$ cat src/rtl/alu_nibble_sequencer.sv
// alu_nibble_sequencer
// Runs a W-bit command (W = 4*NIBBLES) through an external combinational 4-bit
// ALU, one nibble per cycle with the LSB nibble first. The carry is chained
// between passes using the registered ALU carry-out. The full-width result is
// then presented on a downstream valid/ready handshake.
//
// Ports:
//   clk, rst_n                 clock, asynchronous active-low reset
//   in_valid/in_ready          command handshake (accepted only in IDLE)
//   in_a, in_b [W]             operands
//   in_op [3]                  000 AND, 001 OR, 010 ADD, 110 SUB, 111 SLT
//   in_cin                     carry-in (ADD only)
//   alu_a, alu_b, alu_op,      drive to the 4-bit ALU; held at zero outside RUN
//   alu_cin
//   alu_result, alu_cout       combinational ALU response
//   out_valid/out_ready        result handshake (held stable in DONE)
//   out_result [W], out_cout,  result, final carry, signed overflow,
//   out_ovf, out_err           illegal-op flag
module alu_nibble_sequencer #(
  parameter int NIBBLES = 2
) (
  input  logic                 clk,
  input  logic                 rst_n,
  input  logic                 in_valid,
  output logic                 in_ready,
  input  logic [4*NIBBLES-1:0] in_a,
  input  logic [4*NIBBLES-1:0] in_b,
  input  logic [2:0]           in_op,
  input  logic                 in_cin,
  output logic [3:0]           alu_a,
  output logic [3:0]           alu_b,
  output logic [2:0]           alu_op,
  output logic                 alu_cin,
  input  logic [3:0]           alu_result,
  input  logic                 alu_cout,
  output logic                 out_valid,
  input  logic                 out_ready,
  output logic [4*NIBBLES-1:0] out_result,
  output logic                 out_cout,
  output logic                 out_ovf,
  output logic                 out_err
);

  localparam int W = 4 * NIBBLES;

  localparam logic [2:0] OP_AND = 3'b000;
  localparam logic [2:0] OP_OR  = 3'b001;
  localparam logic [2:0] OP_ADD = 3'b010;
  localparam logic [2:0] OP_SUB = 3'b110;
  localparam logic [2:0] OP_SLT = 3'b111;

  typedef enum logic [1:0] {
    IDLE = 2'd0,
    RUN  = 2'd1,
    DONE = 2'd2
  } state_t;

  state_t         state, state_n;
  logic [3:0]     cnt, cnt_n;
  logic [W-1:0]   a_r, a_n;
  logic [W-1:0]   b_r, b_n;
  logic [2:0]     op_r, op_n;
  logic           cin_r, cin_n;
  logic [W-1:0]   res_r, res_n;
  logic           carry_r, carry_n;
  logic           cout_r, cout_n;
  logic           ovf_r, ovf_n;
  logic           err_r, err_n;

  logic [5:0]     bit_pos;
  logic [W-1:0]   res_merged;
  logic           sign_a, sign_b_eff, ovf_calc;

  function automatic logic op_legal(input logic [2:0] op);
    case (op)
      OP_AND, OP_OR, OP_ADD, OP_SUB, OP_SLT: op_legal = 1'b1;
      default:                               op_legal = 1'b0;
    endcase
  endfunction

  // Registered state, operands and result.
  always_ff @(posedge clk or negedge rst_n) begin
    if (!rst_n) begin
      state   <= IDLE;
      cnt     <= 4'd0;
      a_r     <= '0;
      b_r     <= '0;
      op_r    <= 3'b000;
      cin_r   <= 1'b0;
      res_r   <= '0;
      carry_r <= 1'b0;
      cout_r  <= 1'b0;
      ovf_r   <= 1'b0;
      err_r   <= 1'b0;
    end else begin
      state   <= state_n;
      cnt     <= cnt_n;
      a_r     <= a_n;
      b_r     <= b_n;
      op_r    <= op_n;
      cin_r   <= cin_n;
      res_r   <= res_n;
      carry_r <= carry_n;
      cout_r  <= cout_n;
      ovf_r   <= ovf_n;
      err_r   <= err_n;
    end
  end

  // Next-state logic and the ALU drive for the current pass.
  always_comb begin
    state_n    = state;
    cnt_n      = cnt;
    a_n        = a_r;
    b_n        = b_r;
    op_n       = op_r;
    cin_n      = cin_r;
    res_n      = res_r;
    carry_n    = carry_r;
    cout_n     = cout_r;
    ovf_n      = ovf_r;
    err_n      = err_r;
    alu_a      = 4'd0;
    alu_b      = 4'd0;
    alu_op     = 3'b000;
    alu_cin    = 1'b0;

    bit_pos    = {cnt, 2'b00};
    // Replace the current nibble of the result with the ALU output.
    res_merged = (res_r & ~(W'(4'hF) << bit_pos)) | (W'(alu_result) << bit_pos);
    // SUB and SLT (op[2]=1) subtract, so B's effective sign is inverted.
    sign_a     = a_r[W-1];
    sign_b_eff = b_r[W-1] ^ op_r[2];
    ovf_calc   = (sign_a == sign_b_eff) && (alu_result[3] != sign_a);

    case (state)
      IDLE: begin
        if (in_valid) begin
          a_n     = in_a;
          b_n     = in_b;
          op_n    = in_op;
          cin_n   = in_cin;
          res_n   = '0;
          carry_n = 1'b0;
          cout_n  = 1'b0;
          ovf_n   = 1'b0;
          cnt_n   = 4'd0;
          if (op_legal(in_op)) begin
            err_n   = 1'b0;
            state_n = RUN;
          end else begin
            err_n   = 1'b1;
            state_n = DONE;
          end
        end else begin
          state_n = IDLE;
        end
      end

      RUN: begin
        alu_a  = 4'(a_r >> bit_pos);
        alu_b  = 4'(b_r >> bit_pos);
        // SLT is evaluated as a subtraction on the ALU.
        alu_op = (op_r == OP_SLT) ? OP_SUB : op_r;
        if (cnt == 4'd0) begin
          case (op_r)
            OP_ADD:         alu_cin = cin_r;
            OP_SUB, OP_SLT: alu_cin = 1'b1;
            default:        alu_cin = 1'b0;
          endcase
        end else begin
          alu_cin = carry_r;
        end

        res_n   = res_merged;
        carry_n = alu_cout;
        cnt_n   = cnt + 4'd1;

        if (cnt == 4'(NIBBLES - 1)) begin
          state_n = DONE;
          case (op_r)
            OP_ADD, OP_SUB: begin
              cout_n = alu_cout;
              ovf_n  = ovf_calc;
            end
            OP_SLT: begin
              // Signed less-than: difference sign corrected by overflow.
              res_n  = W'(alu_result[3] ^ ovf_calc);
              cout_n = 1'b0;
              ovf_n  = 1'b0;
            end
            default: begin
              cout_n = 1'b0;
              ovf_n  = 1'b0;
            end
          endcase
        end else begin
          state_n = RUN;
        end
      end

      DONE: begin
        if (out_ready) begin
          state_n = IDLE;
        end else begin
          state_n = DONE;
        end
      end

      default: begin
        state_n = IDLE;
      end
    endcase
  end

  assign in_ready   = (state == IDLE);
  assign out_valid  = (state == DONE);
  assign out_result = res_r;
  assign out_cout   = cout_r;
  assign out_ovf    = ovf_r;
  assign out_err    = err_r;

endmodule

$ cat config.mk
export PLATFORM = asap7
export DESIGN_NAME = alu_nibble_sequencer
export DESIGN_NICKNAME = d
export VERILOG_FILES = /design/src/rtl/alu_nibble_sequencer.sv
export SDC_FILE = /design/constraint.sdc
export NUM_CORES = 1
export LEC_CHECK = 0
export ABC_CLOCK_PERIOD_IN_PS = 224
export BUFFER_PORTS_ARGS = -buffer_cell BUFx4_ASAP7_75t_R
export CAP_MARGIN = 30
export CORE_MARGIN = 1.5
export CORE_UTILIZATION = 49
export CORNER = TC
export DETAILED_ROUTE_END_ITERATION = 6
export HOLD_SLACK_MARGIN = 10.0
export PLACE_DENSITY_LB_ADDON = 0.05
export SLEW_MARGIN = 10
export SYNTH_ARGS = -nofsm -noshare
export SYNTH_HDL_FRONTEND = slang
export SYNTH_SLANG_ARGS = --single-unit
export TNS_END_PERCENT = 50
$ cat constraint.sdc
# times in ps, capacitances in fF
create_clock -name clk -period 224 [get_ports clk]
set_input_delay 44.8 -clock clk [delete_from_list [all_inputs] [get_ports clk]]
set_output_delay 44.8 -clock clk [all_outputs]
set_load 2 [all_outputs]
## Word-level counts from Yosys, hierarchy flattened

Cells that the tools add are included.
Widths: inputs -> output; s select.

- $add $sub $neg: 1
- Bitwise gates (word level): 5
- Reductions and logical operators: 11
- Mux-type cells: 30
- Shift operators: 4
- Eq/ne operators: 14

Operators by type and width:

| cell | number |
|---|---|
| $mux 8 | 3 |
| $pmux 8 s2 | 1 |
| $shr 8x6->4 | 2 |
| $eq 3x3->1 const B | 4 |
| $mux 4 | 3 |
| $mux 1 | 11 |
| $and 8x8->8 | 1 |
| $mux 2 | 4 |
| $not 8->8 | 1 |
| $or 8x8->8 | 1 |
| $pmux 1 s2 | 4 |
| $pmux 4 s2 | 1 |
| $shl 4x6->8 | 1 |
| $shl 4x6->8 const A | 1 |
| $eq 3x2->1 const B | 2 |
| $mux 3 | 2 |
| $pmux 2 s3 | 1 |
| $reduce_or 5->1 | 1 |
| $add 4x1->4 const B | 1 |
| $eq 4x1->1 const B | 1 |
| $logic_not 4->1 | 1 |
| $ne 2x2->1 const B | 2 |
| $reduce_and 2->1 | 2 |
| $reduce_or 2->1 | 2 |
| 11 further kinds | 12 |

- Bits of input ports: 29
- Register bits after elaboration: 38
- Logic and storage cells: 76

## Logic depth before layout (Yosys ltp)

Gate-level depths: netlist (run 1).

- Depth in word-level cells: 8
- Depth in mapped cells: 5
- Mapped depth without buffers: 4

## Worst setup path after synthesis (run 1)

OpenSTA, ideal clock, no wires.

- Path type: register to output
- From: register cnt[0]
- To: output alu_b[1]
- Path buffers: 2
- Stages on the path, launching flop included: 5
- Arrival: 177.7 ps
- Slack: 1.5 ps
- Path through: DFFASRHQNx1 -> BUFx4f -> BUFx2 -> NAND2x1 -> OA211x2

- Cells in the longest elaborated chain, start to end: 2

Ends and longest elaborated chain:

| what | RTL line | text |
|---|---|---|
| start, declared | 59 | `logic [3:0] cnt, cnt_n;` |
| start signal, assigned | 97 | `cnt <= cnt_n;` |
| $shr 8x6->4 | 162 | `alu_b = 4'(b_r >> bit_pos);` |
| $mux 4 | 136 | `case (state)` |
| end, declared | 31 | `output logic [3:0] alu_b,` |

Every way passes these cells.

## Worst setup path in the final report (run 1)

- From: register cnt[3]
- To: output alu_b[0]

Same word-level chain as after synthesis.

==> metrics.md, run 1 <==
| Metric | Value |
|---|---|
| Outcome | finished, violations left |
| Failing checks | negative setup slack |
| M3 WL | between 300 and 400 um |
| Area Growth Syn to Fin | 51.0% |
| Mapped cell area | between 20 and 30 um2 |
| GRT Total Usage | 6.83% |
| Num Clock Sinks | 38 |
| Clock Tree Root | BUFx2 |
| Routed Antenna Nets | 0 |
| Fin area | 44.7 um2 |
| # setup viols final | 32 |
| Hold Startpoint | alu_result[0] |
| Post-synthesis sequential area ratio | 48.7% |
| Maximum clock frequency | ~3.3 GHz |
| Initial Utilization | 50.7% |
| M4 WL post-DR | 70 um |
| Row count | 28 |
| Worst hold slack | ~15 ps |
| Setup ws final | -77.3 ps |
| Slew headroom | a little under three quarters |
| R2R cell count | 7 |
| First-pass GRT wire length | about 990 um |
| Die Ht | ~11 um |
| Die Wd | between 10 and 15 um |
| Vias per inst | 5.92 |
| Finished Layout Cells | around 400 |
| Hold Path Depth | 2 |
| Most frequent cells after synthesis | DFFASRHQNx1, INVx1, NOR2x1, AO21x1, OA211x2 |
| Worst Setup Start Kind | flip-flop |
| Placed Instances | 367 |
| Die ar. | between 100 and 150 um2 |
| CP Class | flip-flop to output port |
| Top post-synthesis cells by area | DFFASRHQNx1, NOR2x1, AO21x1, OA211x2, INVx1 |
| Largest area contributor in the netlist | DFFASRHQNx1 |
| Post-Syn Area per Cell | 0.147 um2 |
| Reg2reg start | cnt[2] |
| Ant. Diodes | 0 |
| 1st-iter DRT viols | 38 |
| CTS tree | built |
| DRC viols | 0 |
| Slew Limit Fails | 0 |
| Worst EP arrival | about 260 ps |
| Gate Count Post-Synth | 201 |
| Worst hold path type | input pin to flip-flop |
| Total grt overflow | 0 |
| Clk_skew | approximately 5.7 ps |
| DR WL/cell | around 1.6 um |
| Total Wirelength | ~640 um |
| R2r endpoint | out_cout |
| Vias in the first global route | around 2200 |
| Hold path endpoint | out_result[4] |
| Max Buffers Root-to-Sink | 2 |
| CTS HTree Levels | 2 |
| # port buffers | 53 |
| Synth warn | 1 |
| Post-layout net count | ~370 |
| Min Tclk post-route | about 300 ps |
| Post-synth top area share | 48.7% |
| Via Count | 2375 |
| Critical path data required time | ~180 ps |
| Core region area | between 50 and 60 um2 |
| Post-DP HPWL | about 470 um |
| DRT Pass-1 Iters | 2 |
| Tcrit/Tclk final | 135% |
| VDD IR-drop max | 7.19 mV |
| RSZ-0062 raised after global routing | true |
| Highest Signal Layer | M5 |
| Reg2Reg Setup Slack | -19 ps |
| Num ports | 54 |
| Synth cell types | 30 |
| Pleak | 36.7 nW |
| Most numerous cell in the Yosys netlist | DFFASRHQNx1 |
| RePlAce Congestion | ~0.54 |
| Max-cap viol count | 0 |
| Crit path from | cnt[3] |
| Clock Latency Late Sink | between 50 and 60 ps |
| Power Dens Cells | 31100 nW/um2 |
| Largest net degree at the start of global routing | 39 |
| Share of post-route cells with drive strength above 1 | around 46% |
| Final hold violation count | 0 |
| TritonCTS Buffers | 5 |
| CP Capture Type | output port |
| Ys flop type | DFFASRHQNx1 |
| Post-synthesis sequential element count | 38 |
| Slew @ Worst Pin | 91.8 ps |
| Max FO, Critical Path | 5 |
| Clock Pin Slew Worst Setup and Hold Paths | 36 ps |
| DP Area | between 30 and 40 um2 |
| DRT M2 WL | roughly 220 um |
| Ys async rst share | between 90% and 100% |
-- layout by cell type (no fill, tap or decap), types with 2 or more instances in the layout --
master	instances
BUFx4	41
DFFASRHQNx1	38
TIEHIx1	38
BUFx3	32
INVx1	27
NOR2x1	25
AO21x1	24
BUFx2	20
BUFx6f	16
OA211x2	11
NAND2x1	8
AO22x2	7
OA21x2	6
AND3x4	5
OAI21x1	5
AND3x1	4
OR3x1	4
AOI21x1	3
BUFx4f	3
AND2x2	2
AO221x1	2
AND4x1	2
XNOR2x2	2
AO32x1	2
NOR3x1	2
BUFx12f	2
-- logic make-up after synthesis --
group / Yosys count / synth area share (%)
other cells: 1 / 0.148
simple gates: 58 / 18.9
flops: 38 / 48.7
compound gates: 62 / 22.8
fa+ha+maj: 1 / 0.444
buf+inv: 39 / 7.98
xor+xnor: 2 / 1.08
-- worst max-delay path, cell delays in order (launching register included) --
cell and delay [ps]:
DFFASRHQNx1 76, AND3x4 40, AND3x4 27, OA211x2 39, BUFx6f 20
-- state kept, by name (all words and copies together) (netlist names) --
register and flops:
state 2, cin_r 1, out_err 1, b_r 8
op_r 3, out_ovf 1, carry_r 1, cnt 4
a_r 8, out_result 8, out_cout 1
-- cell type report --
cell class,instances,area (um2)
inverter,29,1.31
fill,287,13.7
tie,38,1.66
sequential,38,14.4
timing repair buffer,108,11.2
multi-input combinational,124,13.6
clock buffer,8,0.816
tap,56,1.63
-- report_power, final --
part	switching [mW]	leakage (nW)	internal (mW)
sequential	0.0716	6.25	0.324
combinational	0.377	29.5	0.491
clock	0.0644	0.955	0.0606
total	0.513	36.7	0.876
-- how the worst max path moves through the flow --
| stage | slack [ps] | cells after the start | end |
|---|---|---|---|
| 6_report | -77 | 4 | alu_b[0] |
| 2_1_floorplan | 1 | 4 | alu_b[1] |
| 3_5_place_dp | -32 | 4 | alu_b[0] |
| 4_1_cts | -75 | 4 | alu_b[0] |
| 3_3_place_gp | -29 | 4 | alu_b[0] |
| 5_1_grt | -86 | 5 | alu_cin |
-- per-layer routing --
| layer | global-route usage (%) | up-vias |
|---|---|---|
| M2 | 14.2 | 1287 |
| M3 | 13.3 | 133 |
| M4 | 3.60 | 33 |
| M7 | 0 | - |
| M6 | 0 | 0 |
| M1 | - | 922 |
| M5 | 2.47 | 0 |
-- what timing repair did --
item | 4_1_cts | 5_1_grt
endpoints found under the setup margin | 38 | 46
gates resized for setup | 20 | 28
hold buffers | 1 | 13
pin swaps | 4 | 10
setup buffers | 9 | 2
cloned | 1 | 0
hold endpoints to repair | 38 | 13
-- stage by stage --
stage / power [mW] / TNS (ps) / setup WS (ps) / utilization, %
after floorplan: 0.894 / 0 / 1.47 / -
after global placement: 1.13 / -278 / -29.1 / 68.4
after detailed placement: 1.13 / -306 / -31.7 / 68.4
after CTS: 1.34 / -957 / -75.1 / 73.1
after global routing: 1.43 / -1250 / -85.8 / 76.5
final: 1.39 / -1045 / -77.3 / 76.5
Note: power is estimated with default switching activity, not from simulation.
==> inputs of run 2 (changes only) <==
CTS_CLUSTER_SIZE = 14   (was unset)
REMOVE_ABC_BUFFERS = 1   (was unset)
==> run 2 against run 1 <==
- the run still ends with negative setup slack unresolved
- maximum frequency grew 0.87%
- critical path type unchanged
- cell count decreased by 1.7%
- final area decreased by 1.9%
- worst hold slack worse by 3.9 ps
- clock skew increased by 0.46 ps
- routed wire length rose by 2.7%
- core utilization fell by 1.4 points
- combinational power down 1%
- sequential share of layout area is 0.62 points higher
==> metrics.md, run 2 (synthesis gave the netlist of run 1 again) <==
| Metric | Value |
|---|---|
| Critical-path top delay cell | DFFASRHQNx1 (unchanged) |
| Num Clock Sinks | 38 (unchanged) |
| Num ports | 54 (unchanged) |
| Final Util | 75.1% (was 76.5%) |
| Slew headroom | 68.5% (was 71.3%) |
| Slew @ Worst Pin | 101 ps (was 91.8 ps) |
| Via Count | 2379 (was 2375) |
| CP Class | flip-flop to output port (unchanged) |
| Hold path endpoint | op_r[0] (was out_result[4]) |
| Worst hold slack | 11.5 ps (was 15.3 ps) |
| Final hold violation count | 0 (unchanged) |
| Max-cap viol count | 0 (unchanged) |
| Most frequent cells in the layout | BUFx4, DFFASRHQNx1, TIEHIx1 (unchanged) |
| Setup ws final | -74.7 ps (was -77.3 ps) |
| M4 WL post-DR | 68 um (was 70 um) |
| 1st-iter DRT viols | 42 (was 38) |
| Die Wd | 10.8 um (unchanged) |
| Vias in the first global route | 2149 (was 2174) |
| DR WL/cell | 1.66 um (was 1.59 um) |
| Reg2Reg Setup Slack | -32 ps (was -19 ps) |
| CP Capture Type | output port (unchanged) |
| Max FO, Critical Path | 5 (unchanged) |
| Core region area | 58.4 um2 (unchanged) |
| Min Tclk post-route | 299 ps (was 301 ps) |
| WP buf/inv | 1 (unchanged) |
| DRT M2 WL | 246 um (was 218 um) |
| Kind of cell adding the most delay to the critical path | flip-flops (unchanged) |
| Commonest non-fill, non-tap cell in the layout | BUFx4 (unchanged) |
| Hold Startpoint | in_op[0] (was alu_result[0]) |
| Area Growth Syn to Fin | 48.1% (was 51.0%) |
| Cell chain of the critical path | AND3x2, AND3x4, OA211x2, BUFx4 (was AND3x4, AND3x4, OA211x2, BUFx6f) |
| Post-layout net count | 366 (was 373) |
| DRC viols | 0 (unchanged) |
| Worst Setup Start Kind | flip-flop (unchanged) |
| Filler cells | 305 (was 287) |
| R2r endpoint | out_ovf (was out_cout) |
| CTS tree | built (unchanged) |
| Ant. Diodes | 0 (unchanged) |
| DP Area | 39.6 um2 (was 39.9 um2) |
| Share of post-route cells with drive strength above 1 | 45.3% (was 46.4%) |
| # setup viols final | 52 (was 32) |
| Total Wirelength | 656 um (was 639 um) |
| Failing checks | negative setup slack (unchanged) |
| M3 WL | 311 um (was 321 um) |
| CTS HTree Levels | 2 (unchanged) |
| DRT Pass-1 Iters | 2 (unchanged) |
| RSZ-0062 raised after global routing | true (unchanged) |
| Hold Path Depth | 2 (unchanged) |
| Clk_skew | 6.13 ps (was 5.67 ps) |
| Reg2reg start | state[0] (was cnt[2]) |
| GRT Total Usage | 6.88% (was 6.83%) |
| Clock Tree Root | BUFx2 (unchanged) |
| Power Dens Cells | 31100 nW/um2 (about the same) |
| # port buffers | 53 (unchanged) |
| Maximum clock frequency | 3.35 GHz (was 3.32 GHz) |
| Row count | 28 (unchanged) |
| Die Ht | 10.8 um (unchanged) |
| First-pass GRT wire length | 1020 um (was 994 um) |
| Worst hold path type | input pin to flip-flop (unchanged) |
| Critical path data required time | 179 ps (about the same) |
| Clock Pin Slew Worst Setup and Hold Paths | 38 ps (was 36 ps) |
| TritonCTS Buffers | 5 (unchanged) |
| Clock Latency Late Sink | 54 ps (was 53 ps) |
| VDD IR-drop max | 6.70 mV (was 7.19 mV) |
| Slew Limit Fails | 0 (unchanged) |
| Initial Utilization | 50.7% (unchanged) |
| Crit path from | cnt[2] (was cnt[3]) |
| RePlAce Congestion | 0.529 (was 0.536) |
| Outcome | finished, violations left (unchanged) |
| CP max stage delay | 75 ps (was 76 ps) |
| Post-DP HPWL | 459 um (was 473 um) |
| Largest net degree at the start of global routing | 39 (unchanged) |
| Tcrit/Tclk final | 133% (was 135%) |
| Total grt overflow | 0 (unchanged) |
| R2R cell count | 8 (was 7) |
| Pleak | 35.2 nW (was 36.7 nW) |
| Routed Antenna Nets | 0 (unchanged) |
| Vias per inst | 6.04 (was 5.92) |
| Worst EP arrival | 254 ps (was 257 ps) |
| Fin area | 43.8 um2 (was 44.7 um2) |
| Max Buffers Root-to-Sink | 2 (unchanged) |
| Die ar. | 116 um2 (unchanged) |
[run 2: layout make-up]
class / instances / area [um2] / share of cell area, %
sequential: 38 / 14.4 / 32.9
multi-input combinational: 124 / 13.5 / 30.8
timing repair buffer: 101 / 10.6 / 24.3
tie: 38 / 1.66 / 3.79
tap: 56 / 1.63 / 3.73
inverter: 29 / 1.31 / 3.00
clock buffer: 6 / 0.539 / 1.23
clock inverter: 2 / 0.146 / 0.333
[run 2: metrics by stage]
stage,power (mW),instances,setup TNS [ps],setup slack [ps]
after detailed placement,1.12,362,-270,-20.8
after CTS,1.32,378,-1015,-75.2
after global routing,1.41,394,-1922,-84.7
after floorplan,0.858,228,-3295,-140
after global placement,1.12,362,-239,-16.9
final,1.36,394,-1637,-74.7
[run 2: report_power, final]
group / total (mW) / switching [mW] / internal, mW
clock network: 0.110 / 0.0682 / 0.0414
registers: 0.397 / 0.0728 / 0.324
logic: 0.856 / 0.377 / 0.480
total: 1.36 / 0.518 / 0.845
[run 2: worst max-delay path by stage]
stage | slack [ps] | to | cells after the start
3_5_place_dp | -21 | alu_b[2] | 4
4_1_cts | -75 | alu_a[2] | 4
6_report | -75 | alu_b[1] | 4
2_1_floorplan | -140 | state[1] | 3
3_3_place_gp | -17 | alu_a[3] | 4
5_1_grt | -85 | alu_a[2] | 4
[run 2: worst reg2reg max path, stage by stage (launching register included)]
cell and delay (ps):
DFFASRHQNx1 72, INVx3 18, BUFx6f 21, BUFx6f 16, BUFx6f 17, OA211x2 39
BUFx6f 22, OAI21x1 11, OA21x2 22
[run 2: metal layers]
metal	part of all wire [%]	track usage [%]	vias up
M4	10	2.64	35
M6	0	0	0
M3	47	13.1	161
M1	-	-	909
M7	0	0	-
M2	38	15.7	1274
M5	4.6	2.44	0
[run 2: what timing repair did]
item,in CTS,in global routing
pin swaps,14,8
endpoints found under the setup margin,38,51
resized for setup,31,9
hold buffers,1,8
setup buffers,5,11
gates cloned,2,2
endpoints found under the hold margin,38,8
==> inputs of run 3 (changes only) <==
--- a/config.mk
+++ b/config.mk
@@ -6,9 +6,9 @@
 export NUM_CORES = 1
 export LEC_CHECK = 0
-export ABC_CLOCK_PERIOD_IN_PS = 224
+export ABC_CLOCK_PERIOD_IN_PS = 360
 export BUFFER_PORTS_ARGS = -buffer_cell BUFx4_ASAP7_75t_R
 export CAP_MARGIN = 30
 export CORE_MARGIN = 1.5
-export CORE_UTILIZATION = 49
+export CORE_UTILIZATION = 59
 export CORNER = TC
 export CTS_CLUSTER_SIZE = 14
==> constraint.sdc (replaced) <==
# times in ps, capacitances in fF
create_clock -name clk -period 360 [get_ports clk]
set_input_delay 54 -clock clk [delete_from_list [all_inputs] [get_ports clk]]
set_output_delay 54 -clock clk [all_outputs]
set_load 2 [all_outputs]
==> run 3 against run 2 <==
- the flow now finishes without violations
- die area is 12% lower
- largest cell class unchanged
- critical path depth stayed put
- clock power decreased by 48%
- total power is 49% lower
- cell count down 13%
- routed wire length down 12%
- global-route usage increased by 0.35 points
- sequential share of layout area grew 5.0 points
- largest power group unchanged
==> metrics.md, run 3 (synthesis gave the netlist of run 1 again) <==
| Metric | Value |
|---|---|
| Outcome | completed (was finished, violations left) |
| Routed Antenna Nets | 0 (unchanged) |
| DR WL/cell | 1.69 um (was 1.66 um) |
| Initial Utilization | 62.4% (was 50.7%) |
| Clock Pin Slew Worst Setup and Hold Paths | 30 ps (was 38 ps) |
| CTS hold repair buffers | 0 (was 1) |
| Slew headroom | 71.1% (was 68.5%) |
| Worst Setup Start Kind | flip-flop (unchanged) |
| Fin area | 38.1 um2 (was 43.8 um2) |
| Pleak | 27.0 nW (was 35.2 nW) |
| Most frequent cells in the layout | BUFx4, DFFASRHQNx1, TIEHIx1 (unchanged) |
| Clock Tree Root | BUFx2 (unchanged) |
| Setup TNS Final | 0 ps (was -1637 ps) |
| Slew @ Worst Pin | 92.6 ps (was 101 ps) |
| Total grt overflow | 0 (unchanged) |
| Share of post-route cells with drive strength above 1 | 34.5% (was 45.3%) |
| Kind of cell adding the most delay to the critical path | flip-flops (unchanged) |
| Die ar. | 102 um2 (was 116 um2) |
| VDD IR-drop max | 4.29 mV (was 6.70 mV) |
| CP max stage delay | 91 ps (was 75 ps) |
| Largest net degree at the start of global routing | 39 (unchanged) |
| Setup bufs post-CTS | 0 (was 5) |
| Total power draw | 0.701 mW (was 1.36 mW) |
| GR Util M2 | 14.9% (was 15.7%) |
| GR M4 Demand/Resource | 2.90% (was 2.64%) |
| First-pass GRT wire length | 943 um (was 1020 um) |
| WP buf/inv | 2 (was 1) |
| Die Wd | 10.1 um (was 10.8 um) |
| CP Class | flip-flop to output port (unchanged) |
| GRT Total Usage | 7.23% (was 6.88%) |
| Commonest non-fill, non-tap cell in the layout | BUFx4 (unchanged) |
| Row count | 25 (was 28) |
| Maximum clock frequency | 3.00 GHz |
| Post-layout net count | 322 (was 366) |
| Vias in the first global route | 2013 (was 2149) |
| Area Growth Syn to Fin | 28.7% (was 48.1%) |
| Worst hold path type | input pin to async pin (was input pin to flip-flop) |
| TritonCTS Buffers | 5 (unchanged) |
| DRT Pass-1 Iters | 2 (unchanged) |
| DRC viols | 0 (unchanged) |
| Clock Latency Late Sink | 52 ps (was 54 ps) |
| Vias per inst | 6.24 (was 6.04) |
| # port buffers | 53 (unchanged) |
| CTS tree | built (unchanged) |
| Tcrit/Tclk final | just over 90% |
| Worst hold slack | 12.2 ps (was 11.5 ps) |
| GRT M3 Usage | 14.9% (was 13.1%) |
| Min Tclk post-route | about 330 ps |
| Critical-path top delay cell | DFFASRHQNx1 (unchanged) |
| # setup viols final | 0 (was 52) |
| Reg2Reg Setup Slack | 77 ps (was -32 ps) |
| RSZ-0062 raised after global routing | false (was true) |
| Power Dens Cells | 18400 nW/um2 (was 31100 nW/um2) |
| Clk_skew | 4.49 ps (was 6.13 ps) |
| Total Wirelength | 578 um (was 656 um) |
| Via Count | 2142 (was 2379) |
| CP Capture Type | output port (unchanged) |
| Core region area | 47.4 um2 (was 58.4 um2) |
| Final hold violation count | 0 (unchanged) |
| CTS HTree Levels | 2 (unchanged) |
| Worst EP arrival | 279 ps (was 254 ps) |
| Max FO, Critical Path | 9 (was 5) |
| RePlAce Congestion | 0.527 (was 0.529) |
| Max Buffers Root-to-Sink | 2 (unchanged) |
| Post-DP HPWL | 445 um (was 459 um) |
| Post-CTS sizing | 0 (was 31) |
| Filler cells | 244 (was 305) |
| Critical path data required time | 306 ps (was 179 ps) |
| Max-cap viol count | 0 (unchanged) |
| Placed Instances | 336 (was 362) |
| 1st-iter DRT viols | 81 (was 42) |
| Slew Limit Fails | 0 (unchanged) |
| Die Ht | 10.1 um (was 10.8 um) |
| Cell chain of the critical path | INVx1, NAND2x1, OA211x2, BUFx4 (was AND3x2, AND3x4, OA211x2, BUFx4) |
| DP Area | 37.6 um2 (was 39.6 um2) |
| GRT Max-Usage Layer | M3 (was M2) |
| Num ports | 54 (unchanged) |
| Num Clock Sinks | 38 (unchanged) |
| Finished Layout Cells | 343 (was 394) |
| Ant. Diodes | 0 (unchanged) |
[run 3: per-layer routing]
metal	part of all wire (%)	routed length, um
M3	50	290
M7	0	0
M2	34	198
M4	10	58
M6	0	0
M5	5.4	31
[run 3: area by class of cell]
type,count,area (um2),share of cell area [%]
timing repair buffer,58,5.96,15.7
clock buffer,7,0.510,1.34
multi-input combinational,123,12.8,33.6
tie,38,1.66,4.37
inverter,29,1.30,3.41
sequential,38,14.4,37.8
tap,50,1.46,3.83
[run 3: power breakdown]
part / internal [mW] / switching, mW / leakage, nW / total (mW)
combinational: 0.199 / 0.186 / 20.3 / 0.385
sequential: 0.202 / 0.0577 / 6.25 / 0.260
clock: 0.0196 / 0.0372 / 0.477 / 0.0569
total: 0.420 / 0.281 / 27.0 / 0.701
[run 3: worst paths after layout]
kind / from / to / depth (start not counted)
min reg2reg: out_cout / out_cout / 1
min: rst_n / a_r[5] / 1
max reg2reg: state[1] / a_r[1] / 5
min in group clk: in_a[7] / a_r[7] / 2
max in group asynchronous: rst_n / out_ovf / 1
max: cnt[0] / alu_a[3] / 4
[run 3: per-stage QoR]
| stage | setup WS [ps] | util [%] |
|---|---|---|
| CTS | 28.2 | 80.3 |
| detailed placement | 85.8 | 79.3 |
| finish | 26.5 | 80.3 |
| floorplan | -4.32 | - |
| global route | 14.5 | 80.3 |
| global placement | 91.1 | 79.3 |
